===== src/rtl/pc_fetch_sequencer_pkg.sv =====
// Shared definitions for the PC fetch sequencer.
//   pc_action_e   : Pc_Action codes driven by the PC control logic
//   fetch_state_e : fetch FSM states
//   PC_STEP       : sequential address increment
//   align_word()  : clears the two byte-offset bits of an address
//   is_redirect() : true for actions that change control flow
package pc_fetch_sequencer_pkg;

    typedef enum logic [1:0] {
        PC_NONE   = 2'd0,
        PC_INC    = 2'd1,
        PC_JUMP   = 2'd2,
        PC_BRANCH = 2'd3
    } pc_action_e;

    typedef enum logic [1:0] {
        ST_FETCH = 2'd0,   // request outstanding
        ST_WAIT  = 2'd1,   // buffer full and stalled, no request
        ST_KILL  = 2'd2    // draining a request made stale by a redirect
    } fetch_state_e;

    localparam logic [31:0] PC_STEP = 32'd4;

    function automatic logic [31:0] align_word(input logic [31:0] a);
        return {a[31:2], 2'b00};
    endfunction

    function automatic logic is_redirect(input pc_action_e a);
        return (a == PC_JUMP) || (a == PC_BRANCH);
    endfunction

endpackage


===== src/rtl/pc_fetch_sequencer_if.sv =====
// Instruction-memory read bus.
//   imem_req  : read request (master -> slave)
//   imem_addr : word-aligned read address (master -> slave)
//   imem_ack  : read data valid this cycle (slave -> master)
//   imem_data : instruction word (slave -> master)
interface pc_fetch_sequencer_if;
    logic        imem_req;
    logic [31:0] imem_addr;
    logic        imem_ack;
    logic [31:0] imem_data;

    modport master (output imem_req, output imem_addr,
                    input  imem_ack, input  imem_data);
    modport slave  (input  imem_req, input  imem_addr,
                    output imem_ack, output imem_data);
endinterface


===== src/rtl/pc_fetch_buffer.sv =====
// One-entry output buffer holding a fetched instruction and its address.
//   clk, i_rst_n : clock, synchronous active-low reset
//   i_load       : capture i_instr/i_pc and mark valid
//   i_drain      : consumer took the entry this cycle
//   i_invalidate : drop the entry (redirect); wins over load and drain
//   o_valid/o_instr/o_pc : buffered entry
module pc_fetch_buffer
    import pc_fetch_sequencer_pkg::*;
(
    input  logic        clk,
    input  logic        i_rst_n,
    input  logic        i_load,
    input  logic        i_drain,
    input  logic        i_invalidate,
    input  logic [31:0] i_instr,
    input  logic [31:0] i_pc,
    output logic        o_valid,
    output logic [31:0] o_instr,
    output logic [31:0] o_pc
);

    logic        r_valid;
    logic [31:0] r_instr;
    logic [31:0] r_pc;

    // Load beats drain so a simultaneous drain+load keeps the buffer full.
    always_ff @(posedge clk) begin
        if (!i_rst_n) begin
            r_valid <= 1'b0;
            r_instr <= '0;
            r_pc    <= '0;
        end else if (i_invalidate) begin
            r_valid <= 1'b0;
        end else if (i_load) begin
            r_valid <= 1'b1;
            r_instr <= i_instr;
            r_pc    <= i_pc;
        end else if (i_drain) begin
            r_valid <= 1'b0;
        end
    end

    assign o_valid = r_valid;
    assign o_instr = r_instr;
    assign o_pc    = r_pc;

endmodule


===== src/rtl/pc_fetch_sequencer.sv =====
// Instruction fetch sequencer: issues word reads to instruction memory,
// buffers one instruction for decode, and handles jump/branch redirects.
//   clock, reset_n     : clock, synchronous active-low reset
//   action             : Pc_Action code, valid every cycle
//   jump_target        : redirect address for Jump
//   branch_target      : redirect address for Branch
//   stall              : decode cannot accept an instruction this cycle
//   imem               : instruction-memory bus (master side)
//   fetch_valid/instr/pc : buffered instruction presented to decode
//   flush              : a redirect is accepted this cycle
module pc_fetch_sequencer
    import pc_fetch_sequencer_pkg::*;
#(
    parameter logic [31:0] RESET_PC = 32'h0000_0000
) (
    input  logic                        clock,
    input  logic                        reset_n,
    input  logic [1:0]                  action,
    input  logic [31:0]                 jump_target,
    input  logic [31:0]                 branch_target,
    input  logic                        stall,
    pc_fetch_sequencer_if.master        imem,
    output logic                        fetch_valid,
    output logic [31:0]                 fetch_instr,
    output logic [31:0]                 fetch_pc,
    output logic                        flush
);

    fetch_state_e r_state;
    logic [31:0]  r_pc;            // address currently requested
    logic [31:0]  r_kill_target;   // where to resume once the stale ack lands

    pc_action_e   w_action;
    logic         w_redirect;
    logic [31:0]  w_target;
    logic         w_buf_valid;
    logic         w_full_stall;
    logic         w_req;
    logic         w_ack;
    logic         w_load;
    logic         w_drain;

    assign w_action     = pc_action_e'(action);
    assign w_redirect   = reset_n && is_redirect(w_action);
    assign w_target     = align_word((w_action == PC_JUMP) ? jump_target : branch_target);
    assign w_full_stall = w_buf_valid && stall;

    // No new request while the buffer is full and decode is stalled.
    assign w_req   = reset_n && ((r_state == ST_KILL) ||
                                 ((r_state == ST_FETCH) && !w_full_stall));
    assign w_ack   = w_req && imem.imem_ack;
    assign w_load  = (r_state == ST_FETCH) && w_ack && !w_redirect;
    assign w_drain = w_buf_valid && !stall;

    assign imem.imem_req  = w_req;
    assign imem.imem_addr = r_pc;
    assign flush          = w_redirect;

    always_ff @(posedge clock) begin
        if (!reset_n) begin
            r_state       <= ST_FETCH;
            r_pc          <= align_word(RESET_PC);
            r_kill_target <= '0;
        end else begin
            case (r_state)
                ST_FETCH: begin
                    if (w_redirect) begin
                        if (w_req && !imem.imem_ack) begin
                            r_state       <= ST_KILL;
                            r_kill_target <= w_target;
                        end else begin
                            r_pc <= w_target;
                        end
                    end else if (w_full_stall) begin
                        r_state <= ST_WAIT;
                    end else if (w_ack) begin
                        r_pc <= r_pc + PC_STEP;
                    end
                end
                ST_WAIT: begin
                    if (w_redirect) begin
                        r_pc    <= w_target;
                        r_state <= ST_FETCH;
                    end else if (!stall) begin
                        r_state <= ST_FETCH;
                    end
                end
                ST_KILL: begin
                    // The stale ack completes the old request; resume at the
                    // newest target, including one arriving this very cycle.
                    if (imem.imem_ack) begin
                        r_pc    <= w_redirect ? w_target : r_kill_target;
                        r_state <= ST_FETCH;
                    end else if (w_redirect) begin
                        r_kill_target <= w_target;
                    end
                end
                default: r_state <= ST_FETCH;
            endcase
        end
    end

    pc_fetch_buffer u_buf (
        .clk          (clock),
        .i_rst_n      (reset_n),
        .i_load       (w_load),
        .i_drain      (w_drain),
        .i_invalidate (w_redirect),
        .i_instr      (imem.imem_data),
        .i_pc         (r_pc),
        .o_valid      (w_buf_valid),
        .o_instr      (fetch_instr),
        .o_pc         (fetch_pc)
    );

    assign fetch_valid = w_buf_valid;

endmodule


===== src/flat_wrapper.sv =====
// flat-port wrapper written by rule: the top's interface ports become plain ports
module pc_fetch_sequencer_flat import pc_fetch_sequencer_pkg::*;
#(
    parameter logic [31:0] RESET_PC = 32'h0000_0000
)
  (clock, reset_n, action, jump_target, branch_target, stall, fetch_valid, fetch_instr, fetch_pc, flush, imem_imem_req, imem_imem_addr, imem_imem_ack, imem_imem_data);
  pc_fetch_sequencer_if imem_i ();
  input  logic clock;
  input  logic reset_n;
  input  logic [1:0] action;
  input  logic [31:0] jump_target;
  input  logic [31:0] branch_target;
  input  logic stall;
  output logic fetch_valid;
  output logic [31:0] fetch_instr;
  output logic [31:0] fetch_pc;
  output logic flush;
  output wire logic [$bits(imem_i.imem_req)-1:0] imem_imem_req;
  output wire logic [$bits(imem_i.imem_addr)-1:0] imem_imem_addr;
  input wire logic [$bits(imem_i.imem_ack)-1:0] imem_imem_ack;
  input wire logic [$bits(imem_i.imem_data)-1:0] imem_imem_data;
  assign imem_imem_req = imem_i.imem_req;
  assign imem_imem_addr = imem_i.imem_addr;
  assign imem_i.imem_ack = imem_imem_ack;
  assign imem_i.imem_data = imem_imem_data;
  pc_fetch_sequencer #(.RESET_PC(RESET_PC)) u_core (.clock(clock), .reset_n(reset_n), .action(action), .jump_target(jump_target), .branch_target(branch_target), .stall(stall), .imem(imem_i), .fetch_valid(fetch_valid), .fetch_instr(fetch_instr), .fetch_pc(fetch_pc), .flush(flush));
endmodule

===== config.mk =====
export PLATFORM = asap7
export DESIGN_NAME = pc_fetch_sequencer_flat
export DESIGN_NICKNAME = d
export VERILOG_FILES = /design/src/rtl/pc_fetch_sequencer_pkg.sv /design/src/rtl/pc_fetch_sequencer_if.sv /design/src/rtl/pc_fetch_buffer.sv /design/src/rtl/pc_fetch_sequencer.sv /design/src/flat_wrapper.sv
export SDC_FILE = /design/constraint.sdc
export NUM_CORES = 1
export LEC_CHECK = 0
export BUFFER_PORTS_ARGS = -buffer_cell BUFx4_ASAP7_75t_R
export CAP_MARGIN = 5
export CORE_ASPECT_RATIO = 1.1
export CORE_MARGIN = 1.5
export CORE_UTILIZATION = 50
export CORNER = BC
export DETAILED_ROUTE_END_ITERATION = 7
export PLACE_DENSITY = 0.77
export SETUP_SLACK_MARGIN = 5.0
export SYNTH_ARGS = -nofsm -noshare
export SYNTH_HDL_FRONTEND = slang
export SYNTH_SLANG_ARGS = --single-unit

===== constraint.sdc =====
# times in ps, capacitances in fF
create_clock -name clock -period 640 [get_ports clock]
set_input_delay 96 -clock clock [delete_from_list [all_inputs] [get_ports clock]]
set_output_delay 96 -clock clock [all_outputs]
set_load 1 [all_outputs]

==> results of run 1 <==
## per-layer routing
layer  vias up  global-route usage [%]
M7           -                       0
M6           0                       0
M5           0                    3.15
M4          98                    3.23
M3         596                    17.0
M2        4400                    25.1
M1        3205                       -
## state kept, by name (all words and copies together) (netlist names)
name,cells
u_core.imem.imem_addr,32
u_core.r_kill_target,32
u_core.r_state,2
u_core.u_buf.o_instr,32
u_core.u_buf.o_pc,32
u_core.u_buf.o_valid,1
## layout make-up
class,instances,area [um2]
Timing Repair Buffer,200,20.4
Sequential cell,131,38.2
Clock inverter,5,0.394
Inverter,136,5.99
Tap cell,108,3.15
Fill cell,1062,72.9
Multi-Input combinational cell,492,51.6
Clock buffer,27,5.00
## critical path, delay by kind of cell
kind            cells  cell delay [ps]
simple gates        2              113
buf+inv             3              105
compound gates      2               64
## power groups by stage
stage | Sequential, mW | Combinational [mW] | Clock [mW]
floorplan | 0.358 | 0.125 | 0
global placement | 0.359 | 0.179 | 0
detailed placement | 0.360 | 0.180 | 0
CTS | 0.351 | 0.181 | 0.346
global route | 0.352 | 0.189 | 0.357
finish | 0.351 | 0.181 | 0.345
## layout by cell type, fill, tap and decap left out, drive strengths merged, types with 6 or more instances in the layout
cell type | synthesis | routed
AO21 | 103 | 103
XNOR2 | 8 | 8
OR3 | 21 | 21
AOI21 | 27 | 27
AO221 | 7 | 7
OAI22 | 7 | 7
OA21 | 23 | 23
BUF | 68 | 227
OR4 | 17 | 17
AO32 | 6 | 6
NAND2 | 34 | 34
AND3 | 48 | 48
AND2 | 12 | 12
OA211 | 109 | 109
DFFHQN | 131 | 131
NOR2 | 9 | 9
INV | 136 | 141
OAI21 | 10 | 10
OR2 | 23 | 23
AO222 | 6 | 6
## final timing paths
path	start	to	depth (start not counted)
max reg2reg	u_core.r_state[0]	u_core.u_buf.o_pc[11]	6
min	u_core.r_kill_target[1]	u_core.r_kill_target[1]	2
max	reset_n	u_core.u_buf.o_pc[11]	7
min reg2reg	u_core.r_kill_target[1]	u_core.r_kill_target[1]	2
## cell families after synthesis
| logic type | synth area share [%] |
|---|---|
| simple gates | 15.4 |
| buf+inv | 11.6 |
| flops | 37.6 |
| compound gates | 34.0 |
| xor+xnor | 1.42 |
## stage by stage
stage               hold slack, ps  util [%]  instances  area (um2)  setup WS, ps
floorplan                     39.2         -        827         102           367
global placement              40.2      60.4       1067         119           195
detailed placement            40.2      60.4       1067         119           195
CTS                           40.8      63.1       1099         125           257
global route                  41.9      63.1       1099         125           231
finish                        40.9      63.1       1099         125           252
==> out/metrics.cfg, run 1 <==
[clocking]
clkSinkCount=131
numCtsBuffers=17
cts_resized=0
ctsRootBufferMaster=BUFx4
cts_setup_buffers=0
ctsHoldBuffers=0
clk_pin_slew_worst_paths_ps=11
cts_tree=done
htreeDepth=4
clk_latency_ps=64
clock_path_buffers=2

[critical_path]
crit_top_cell=NAND2x2
rrSetupSlack_ps=292
crit_required_ps=688
worst-setup-path-type=input pin to flop
path_cells=BUFx4 -> NAND2x2 -> AO31x2 -> INVx2 -> BUFx3 -> NAND2x2 -> OA211x2
slowest_stage=NAND2x2
start_kind=input pin
slowest_delay_ps=88
worstPathArrival_ps=436
crit_fanout=127
end_kind=flop

[power_and_ir_drop]
p_per_area_nw_per_um2=7030
swShare_pct=25.2
power_mw=0.877
p_seq_share_pct=40.0
switching_power_mw=0.221
power_leakage_nw=81.1
pwr-share-clk_pct=39.4
ir_drop_uv=2620
p_int_mw=0.657
p_comb_share_pct=20.6

[sta]
final_max_slew_viol_count=0
fin_skew_ps=6.18
slew_headroom_pct=18.0
worst_pin_slew_ps=262
max_freq_mhz=2580
fin_tns_setup_ps=0
hold_viol=0
fin_crit_sh_pct=60.7
finalSetupViolCount=0
layout_min_cycle_time_ps=388
rsz0062_at_grt=false

[global_route]
grt-ovfl-total=0
groute.usage.overall_pct=9.86
grt_start_max_net_pins=128
grt_pass1_vias=7244
grt_pass1_wl_um=3860

[detailed_routing]
vias=8299
wirelength_um=2490
ant_nets=0
viasPerCell=7.55
wl_m3_um=1070
dr.max_layer_used=M5
m2Wirelength_um=1010
drc=0
firstDrtPassIters=4
wl_per_cell_um=2.27
routed-wl-m4_um=319
drt_iter0_markers=236

[logic_synthesis]
ys_seq_elements=131
yosysMostFrequentCell=INVx1
syn_area_um2=102
synth_top_area_share_pct=37.6
synth_nets=929
synth_commonest_cells=INVx1 (133), DFFHQNx1 (131), OA211x2 (109), AO21x1 (103), AND3x1 (47)
synth_cell_types=39
synth_top_cell_by_area=DFFHQNx1
async_flop_share_pct=0
ys_seq_area_share_pct=37.6
netlist_instances=827
ys_top_cells_by_area=DFFHQNx1 (38%), OA211x2 (13%), AO21x1 (8.9%), INVx1 (5.7%), AND3x1 (4.0%)
postSynthAreaPerCell_um2=0.123
synth.yosys.warnings=1
ys.flop_type=DFFHQNx1

[cells_and_area]
area_growth_pct=22.8
antenna_cells=0
drive_above_1_share_pct=43.2
fin_nets=1080

[floorplanning]
die_h_um=17.9
core_area_um2=198
dieArea_um2=298
start_util_pct=51.4
rows=54
die_w_um=16.6
io_pins=201

[placed_design]
gp_congestion=0.554
hpwl_um=1800
io_buffers=196

[worst_hold_path]
hold_path.class=flop to flop

[run]
drv_cap=0

[run_status]
outcome=completed

No activity file was read; power rests on OpenSTA's default activity.
==> run 2: changes to the inputs <==
ABC_AREA = 1   (was default)
PLACE_DENSITY = 0.79   (was 0.77)
clock period = 312 ps   (was 640 ps; I/O delays follow)
==> run 2 against run 1 <==
Effect of this change: count of clock-buffer cells in the layout down 1; sequential share of layout area down 4.1 points; synthesized cell count up 21%; first-iteration DRC count down 20%; final cell count up 18%; sequential power up 110%; sequential cell count unchanged; largest power group is now clock.
==> out/metrics.cfg, run 2 <==
[detailed_routing]
firstDrtPassIters=4  ; unchanged
drc=0  ; unchanged
viasPerCell=6.85  ; -9.3%
wl_per_cell_um=2.06  ; -9.2%
vias=8882  ; +7.0%
ant_nets=0  ; unchanged
wirelength_um=2670  ; +7.2%
drt_iter0_markers=189  ; -20%

[sta]
fin_crit_sh_pct=85.3
fin_skew_ps=6.03  ; -0.150 ps
final_max_slew_viol_count=0  ; unchanged
slew_headroom_pct=53.4  ; +35 points
layout_min_cycle_time_ps=266
hold_ws_ps=12.3  ; -28.7 ps
hold_viol=0  ; unchanged
finalSetupViolCount=0  ; unchanged
max_freq_mhz=3760
worst_pin_slew_ps=149  ; -113 ps
fin_tns_setup_ps=0  ; unchanged
rsz0062_at_grt=false

[placed_design]
hpwl_um=2070  ; +15%
gp_congestion=0.543  ; -2.0%
io_buffers=196  ; unchanged
place_area_um2=136  ; +14%

[cells_and_area]
final_core_util_pct=63.3  ; +0.15 points
antenna_cells=0  ; unchanged
fin_area_um2=144  ; +15%
layout_commonest_cell=BUFx4
mostFrequentLayoutCells=BUFx4 (197), INVx1 (152), NAND2x1 (149)
drive_above_1_share_pct=33.4  ; -9.7 points
area_growth_pct=23.2
fin_nets=1270  ; +18%

[critical_path]
slowest_stage=DFFHQNx1
crit_fanout=33  ; -74%
worstSetupStartpoint=u_core.r_state[1]
critical_path_buf_inv_count=2  ; -1
end_kind=flop
worstPathArrival_ps=324  ; -112 ps
cp_top_family=simple AND/OR/NAND/NOR gates
worst-r2r-cell-count=6  ; unchanged
start_kind=flop
worst-setup-path-type=flop to flop
path_cells=AND2x2 -> NAND2x1 -> BUFx3 -> NOR2x2 -> BUFx3 -> OA211x2
crit_required_ps=369  ; -318 ps
rrSetupSlack_ps=46  ; -246 ps
r2r-end=u_core.u_buf.o_instr[14]
worstReg2RegStart=u_core.r_state[1]
crit_top_cell=BUFx3
slowest_delay_ps=54  ; -34 ps

[logic_synthesis]
synth_commonest_cells=INVx1 (153), NAND2x1 (149), DFFHQNx1 (131), NOR2x1 (95), OAI21x1 (84)
netlist_instances=1004  ; +21%
synth.yosys.warnings=1  ; unchanged
ys_seq_area_share_pct=32.7  ; -4.9 points
async_flop_share_pct=0  ; unchanged
ys.flop_type=DFFHQNx1
synth_top_area_share_pct=32.7  ; -4.9 points
postSynthAreaPerCell_um2=0.116  ; -5.3%
synth_top_cell_by_area=DFFHQNx1
synth_cell_types=32  ; -18%
ys_top_cells_by_area=DFFHQNx1 (33%), NAND2x1 (11%), OAI21x1 (8.4%), NOR2x1 (7.1%), OA211x2 (6.5%)
ys_seq_elements=131  ; unchanged
synth_nets=1106  ; +19%
yosysMostFrequentCell=INVx1
syn_area_um2=117  ; +15%

[global_route]
grt_start_max_net_pins=74  ; -42%
groute.usage.overall_pct=9.66  ; -0.20 points
grt_pass1_wl_um=4190  ; +8.5%
grt_pass1_vias=8243  ; +14%
grt-ovfl-total=0  ; unchanged

[floorplanning]
die_w_um=17.6  ; +5.9%
io_pins=201  ; unchanged
core_area_um2=227  ; +15%
start_util_pct=51.4  ; about the same
die_h_um=19.0  ; +6.0%
rows=58  ; +7.4%
dieArea_um2=334  ; +12%

[worst_hold_path]
whs_endpoint=u_core.r_state[0]
hold_path_depth=3  ; +1
hold_path.class=input pin to flop
hp-start=stall

[run]
drv_cap=0  ; unchanged

[clocking]
cts_tree=done
clk_latency_ps=63  ; about the same
cts_setup_buffers=0  ; unchanged
numCtsBuffers=17  ; unchanged
ctsRootBufferMaster=BUFx4
htreeDepth=4  ; unchanged
clock_path_buffers=2  ; unchanged
clk_pin_slew_worst_paths_ps=13  ; +2 ps
clkSinkCount=131  ; unchanged
ctsHoldBuffers=0  ; unchanged
cts_resized=0  ; unchanged

[power_and_ir_drop]
p_per_area_nw_per_um2=14100  ; +100%
ir_drop_uv=4450  ; +70%
power_mw=2.04  ; +130%
power_leakage_nw=93.5  ; +15%

[run_status]
outcome=completed

[run 2: cell families (layout without fill, tap and decap cells)]
family / after synthesis / in the layout / synth area share (%)
AOI/OAI and AO/OA: 269 / 269 / 26.2
DFF: 131 / 131 / 32.7
buffers and inverters: 230 / 407 / 11.2
and+or+nand+nor: 372 / 372 / 29.6
xor gates and xnor gates: 2 / 2 / 0.275
[run 2: worst min-delay path: cells and delay by family]
kind | cells | cell delay, ps
buffers and inverters | 1 | 18
AND/OR/NAND/NOR | 1 | 12
AO/OA/AOI/OAI | 1 | 8
[run 2: metal layers]
layer | track usage, % | routed length (um) | vias up | share of wire, %
M1 | - | - | 3600 | -
M2 | 22.9 | 1060 | 4634 | 39
M3 | 18.4 | 1250 | 528 | 47
M4 | 3.29 | 267 | 120 | 10
M5 | 2.72 | 101 | 0 | 3.8
M6 | 0 | 0 | 0 | 0
M7 | 0 | 0 | - | 0
[run 2: area by class of cell]
class                      instances  area (um2)
timing repair buffer             214        21.8
fill                            1214        83.6
sequential                       131        38.2
tap                              116        3.38
clock buffer                      26        6.49
inverter                         161        7.25
clock inverter                     6        1.24
multi-input combinational        643        65.6
[run 2: how the worst max path moves through the flow]
stage / endpoint / slack (ps) / cells after the start
4_1_cts: u_core.r_kill_target[15] / 63 / 9
6_report: u_core.u_buf.o_instr[14] / 46 / 6
3_3_place_gp: u_core.u_buf.o_instr[10] / 45 / 7
3_5_place_dp: u_core.u_buf.o_instr[28] / 44 / 7
5_1_grt: u_core.u_buf.o_instr[17] / 43 / 6
2_1_floorplan: u_core.r_kill_target[20] / 93 / 10
[run 2: report_power, final]
part | internal (mW) | switching (mW) | leakage (nW) | total, mW
sequential | 0.692 | 0.0312 | 21.4 | 0.723
clock | 0.616 | 0.295 | 6.90 | 0.910
combinational | 0.201 | 0.202 | 65.2 | 0.403
total | 1.51 | 0.528 | 93.5 | 2.04
[run 2: through the flow]
step / instances / worst slack [ps]
final: 1297 / 45.8
after global routing: 1297 / 42.5
after CTS: 1297 / 63.3
after detailed placement: 1265 / 44.4
after global placement: 1265 / 45.3
after floorplan: 1004 / 92.6
==> run 3: changes to the inputs <==
CORE_UTILIZATION = 25   (was 50)
PLACE_DENSITY = 0.47   (was 0.79)
==> run 3 against run 2 <==
Effect of this change: routed wire length up 22%; critical path depth unchanged; worst hold slack better by 3.8 ps; fmax hardly changed; global-route usage fell by 3.2 points; count of clock-buffer cells in the layout up 2; sequential power is essentially flat; first-iteration DRC count is 32% lower; clock skew decreased by 1.3 ps; register-to-register slack is essentially flat; non-clock buffer count rose by 6; critical path type unchanged; largest power group unchanged.
==> out/metrics.cfg, run 3 (synthesized netlist as in run 2, its figures left out) <==
[critical_path]
worstPathArrival_ps=315  ; -9 ps
crit_fanout=27  ; -18%
worst-setup-path-type=flop to flop
cp_top_family=simple AND/OR/NAND/NOR gates
end_kind=flop
rrSetupSlack_ps=46  ; about the same
start_kind=flop
crit_required_ps=361  ; -9 ps
path_cells=AND2x2 -> NAND2x1 -> NOR2x2 -> BUFx6f -> NAND2x1 -> OA211x2
crit_top_cell=NAND2x1
worst-r2r-cell-count=6  ; unchanged
slowest_stage=NOR2x2
r2r-end=u_core.u_buf.o_pc[18]
slowest_delay_ps=59  ; +5 ps
critical_path_buf_inv_count=1  ; -1
worstReg2RegStart=u_core.r_state[1]

[clocking]
numCtsBuffers=17  ; unchanged
cts_setup_buffers=0  ; unchanged
cts_resized=0  ; unchanged
clkSinkCount=131  ; unchanged
ctsHoldBuffers=0  ; unchanged
cts_tree=done
ctsRootBufferMaster=BUFx8
clk_pin_slew_worst_paths_ps=9  ; -4 ps
clock_path_buffers=2  ; unchanged
clk_latency_ps=61  ; -3 ps
htreeDepth=4  ; unchanged

[sta]
final_max_slew_viol_count=0  ; unchanged
layout_setup_ws_ps=45.9  ; +0.105 ps
rsz0062_at_grt=false
worst_pin_slew_ps=158  ; +8.82 ps
finalSetupViolCount=0  ; unchanged
hold_viol=0  ; unchanged
fin_crit_sh_pct=85.3  ; about the same
layout_min_cycle_time_ps=266  ; -0.105 ps
fin_tns_setup_ps=0  ; unchanged
fin_skew_ps=4.68  ; -1.35 ps
slew_headroom_pct=50.6  ; -2.8 points
max_freq_mhz=3760  ; about the same

[detailed_routing]
ant_nets=0  ; unchanged
drc=0  ; unchanged
firstDrtPassIters=4  ; unchanged
wirelength_um=3250  ; +22%
vias=8900  ; +0.20%
wl_per_cell_um=2.41  ; +17%
drt_iter0_markers=129  ; -32%
viasPerCell=6.58  ; -3.9%

[power_and_ir_drop]
ir_drop_uv=6440  ; +45%
p_int_mw=1.62  ; +7.2%
p_comb_share_pct=18.9  ; -0.9 points
swShare_pct=25.5  ; -0.45 points
pwr-share-clk_pct=47.6  ; +2.9 points
switching_power_mw=0.552  ; +4.6%
power_leakage_nw=95.3  ; +2.0%
p_seq_share_pct=33.5  ; -2.0 points
p_per_area_nw_per_um2=14800  ; +4.7%

[cells_and_area]
final_core_util_pct=31.7  ; -32 points
drive_above_1_share_pct=33.7  ; +0.28 points
area_growth_pct=25.3
multi_input_area_um2=65.6  ; unchanged
fin_area_um2=146  ; +1.7%
seq_area_um2=38.2  ; unchanged
layout_commonest_cell=BUFx4
n_fill_cell=2201  ; +81%
antenna_cells=0  ; unchanged
fin_nets=1276  ; +0.47%
mostFrequentLayoutCells=BUFx4 (196), INVx1 (152), NAND2x1 (149)

[worst_hold_path]
hold_path.class=input pin to flop
hold_path_depth=3  ; unchanged
hp-start=stall
whs_endpoint=u_core.r_state[0]

[global_route]
grt_start_max_net_pins=59  ; -20%
grt-ovfl-total=0  ; unchanged
grt_pass1_wl_um=4820  ; +15%
grt_pass1_vias=8048  ; -2.4%
groute.usage.overall_pct=6.43  ; -3.2 points

[floorplanning]
io_pins=201  ; unchanged
rows=83  ; +43%
die_h_um=25.7  ; +35%
core_area_um2=461  ; +100%
dieArea_um2=606  ; +81%
start_util_pct=25.3  ; -26 points
die_w_um=23.6  ; +34%

[placed_design]
io_buffers=196  ; unchanged
hpwl_um=2530  ; +22%
gp_congestion=0.562  ; +3.5%
place_area_um2=138  ; +1.5%
dpl_worst_slack_ps=20.3  ; -24.1 ps

[run]
drv_cap=0  ; unchanged

[run_status]
outcome=completed

==> run 3: routing by layer <==
layer  GRT usage [%]  wire [um]
M2              15.5       1460
M3              11.1       1400
M4              2.49        248
M5              2.62        143
M6                 0          0
M7                 0          0
==> run 3: worst max path at each step <==
stage	start	to	slack (ps)	cells past startpoint
after CTS	u_core.r_state[1]	u_core.u_buf.o_pc[18]	42	6
final	u_core.r_state[1]	u_core.u_buf.o_pc[18]	46	6
after global routing	u_core.r_state[1]	u_core.u_buf.o_pc[18]	31	6
after detailed placement	action[1]	u_core.u_buf.o_pc[18]	20	7
after global placement	action[1]	u_core.u_buf.o_pc[10]	24	7
after floorplan	u_core.r_state[1]	u_core.r_kill_target[20]	93	10
==> run 3: area by class of cell <==
cell class	count	share of cell area, %
multi-input cells	643	44.8
flip-flops and latches	131	26.1
repair buffers	220	15.3
clock buffers	28	5.37
inverters	161	4.95
well taps	166	3.31
clock inverters	3	0.149
==> run 3: tightest hold or removal path, stage by stage <==
cell	delay (ps)
BUFx4	18
NAND2x1	12
AOI21x1	8
==> run 3: power by group through the flow <==
| stage | clock network (mW) | registers [mW] | logic, mW |
|---|---|---|---|
| 3_3_place_gp | 0 | 0.743 | 0.413 |
| 4_1_cts | 1.05 | 0.727 | 0.415 |
| 6_report | 1.03 | 0.726 | 0.409 |
| 3_5_place_dp | 0 | 0.743 | 0.414 |
| 5_1_grt | 1.08 | 0.728 | 0.431 |
| 2_1_floorplan | 0 | 0.732 | 0.291 |
==> run 3: per-stage QoR <==
step / hold slack (ps) / instances / power [mW]
finish: 16.0 / 1352 / 2.17
detailed placement: 35.7 / 1321 / 1.16
global placement: 34.8 / 1321 / 1.16
floorplan: 34.0 / 1004 / 1.02
global route: 12.4 / 1352 / 2.23
CTS: 11.3 / 1352 / 2.19
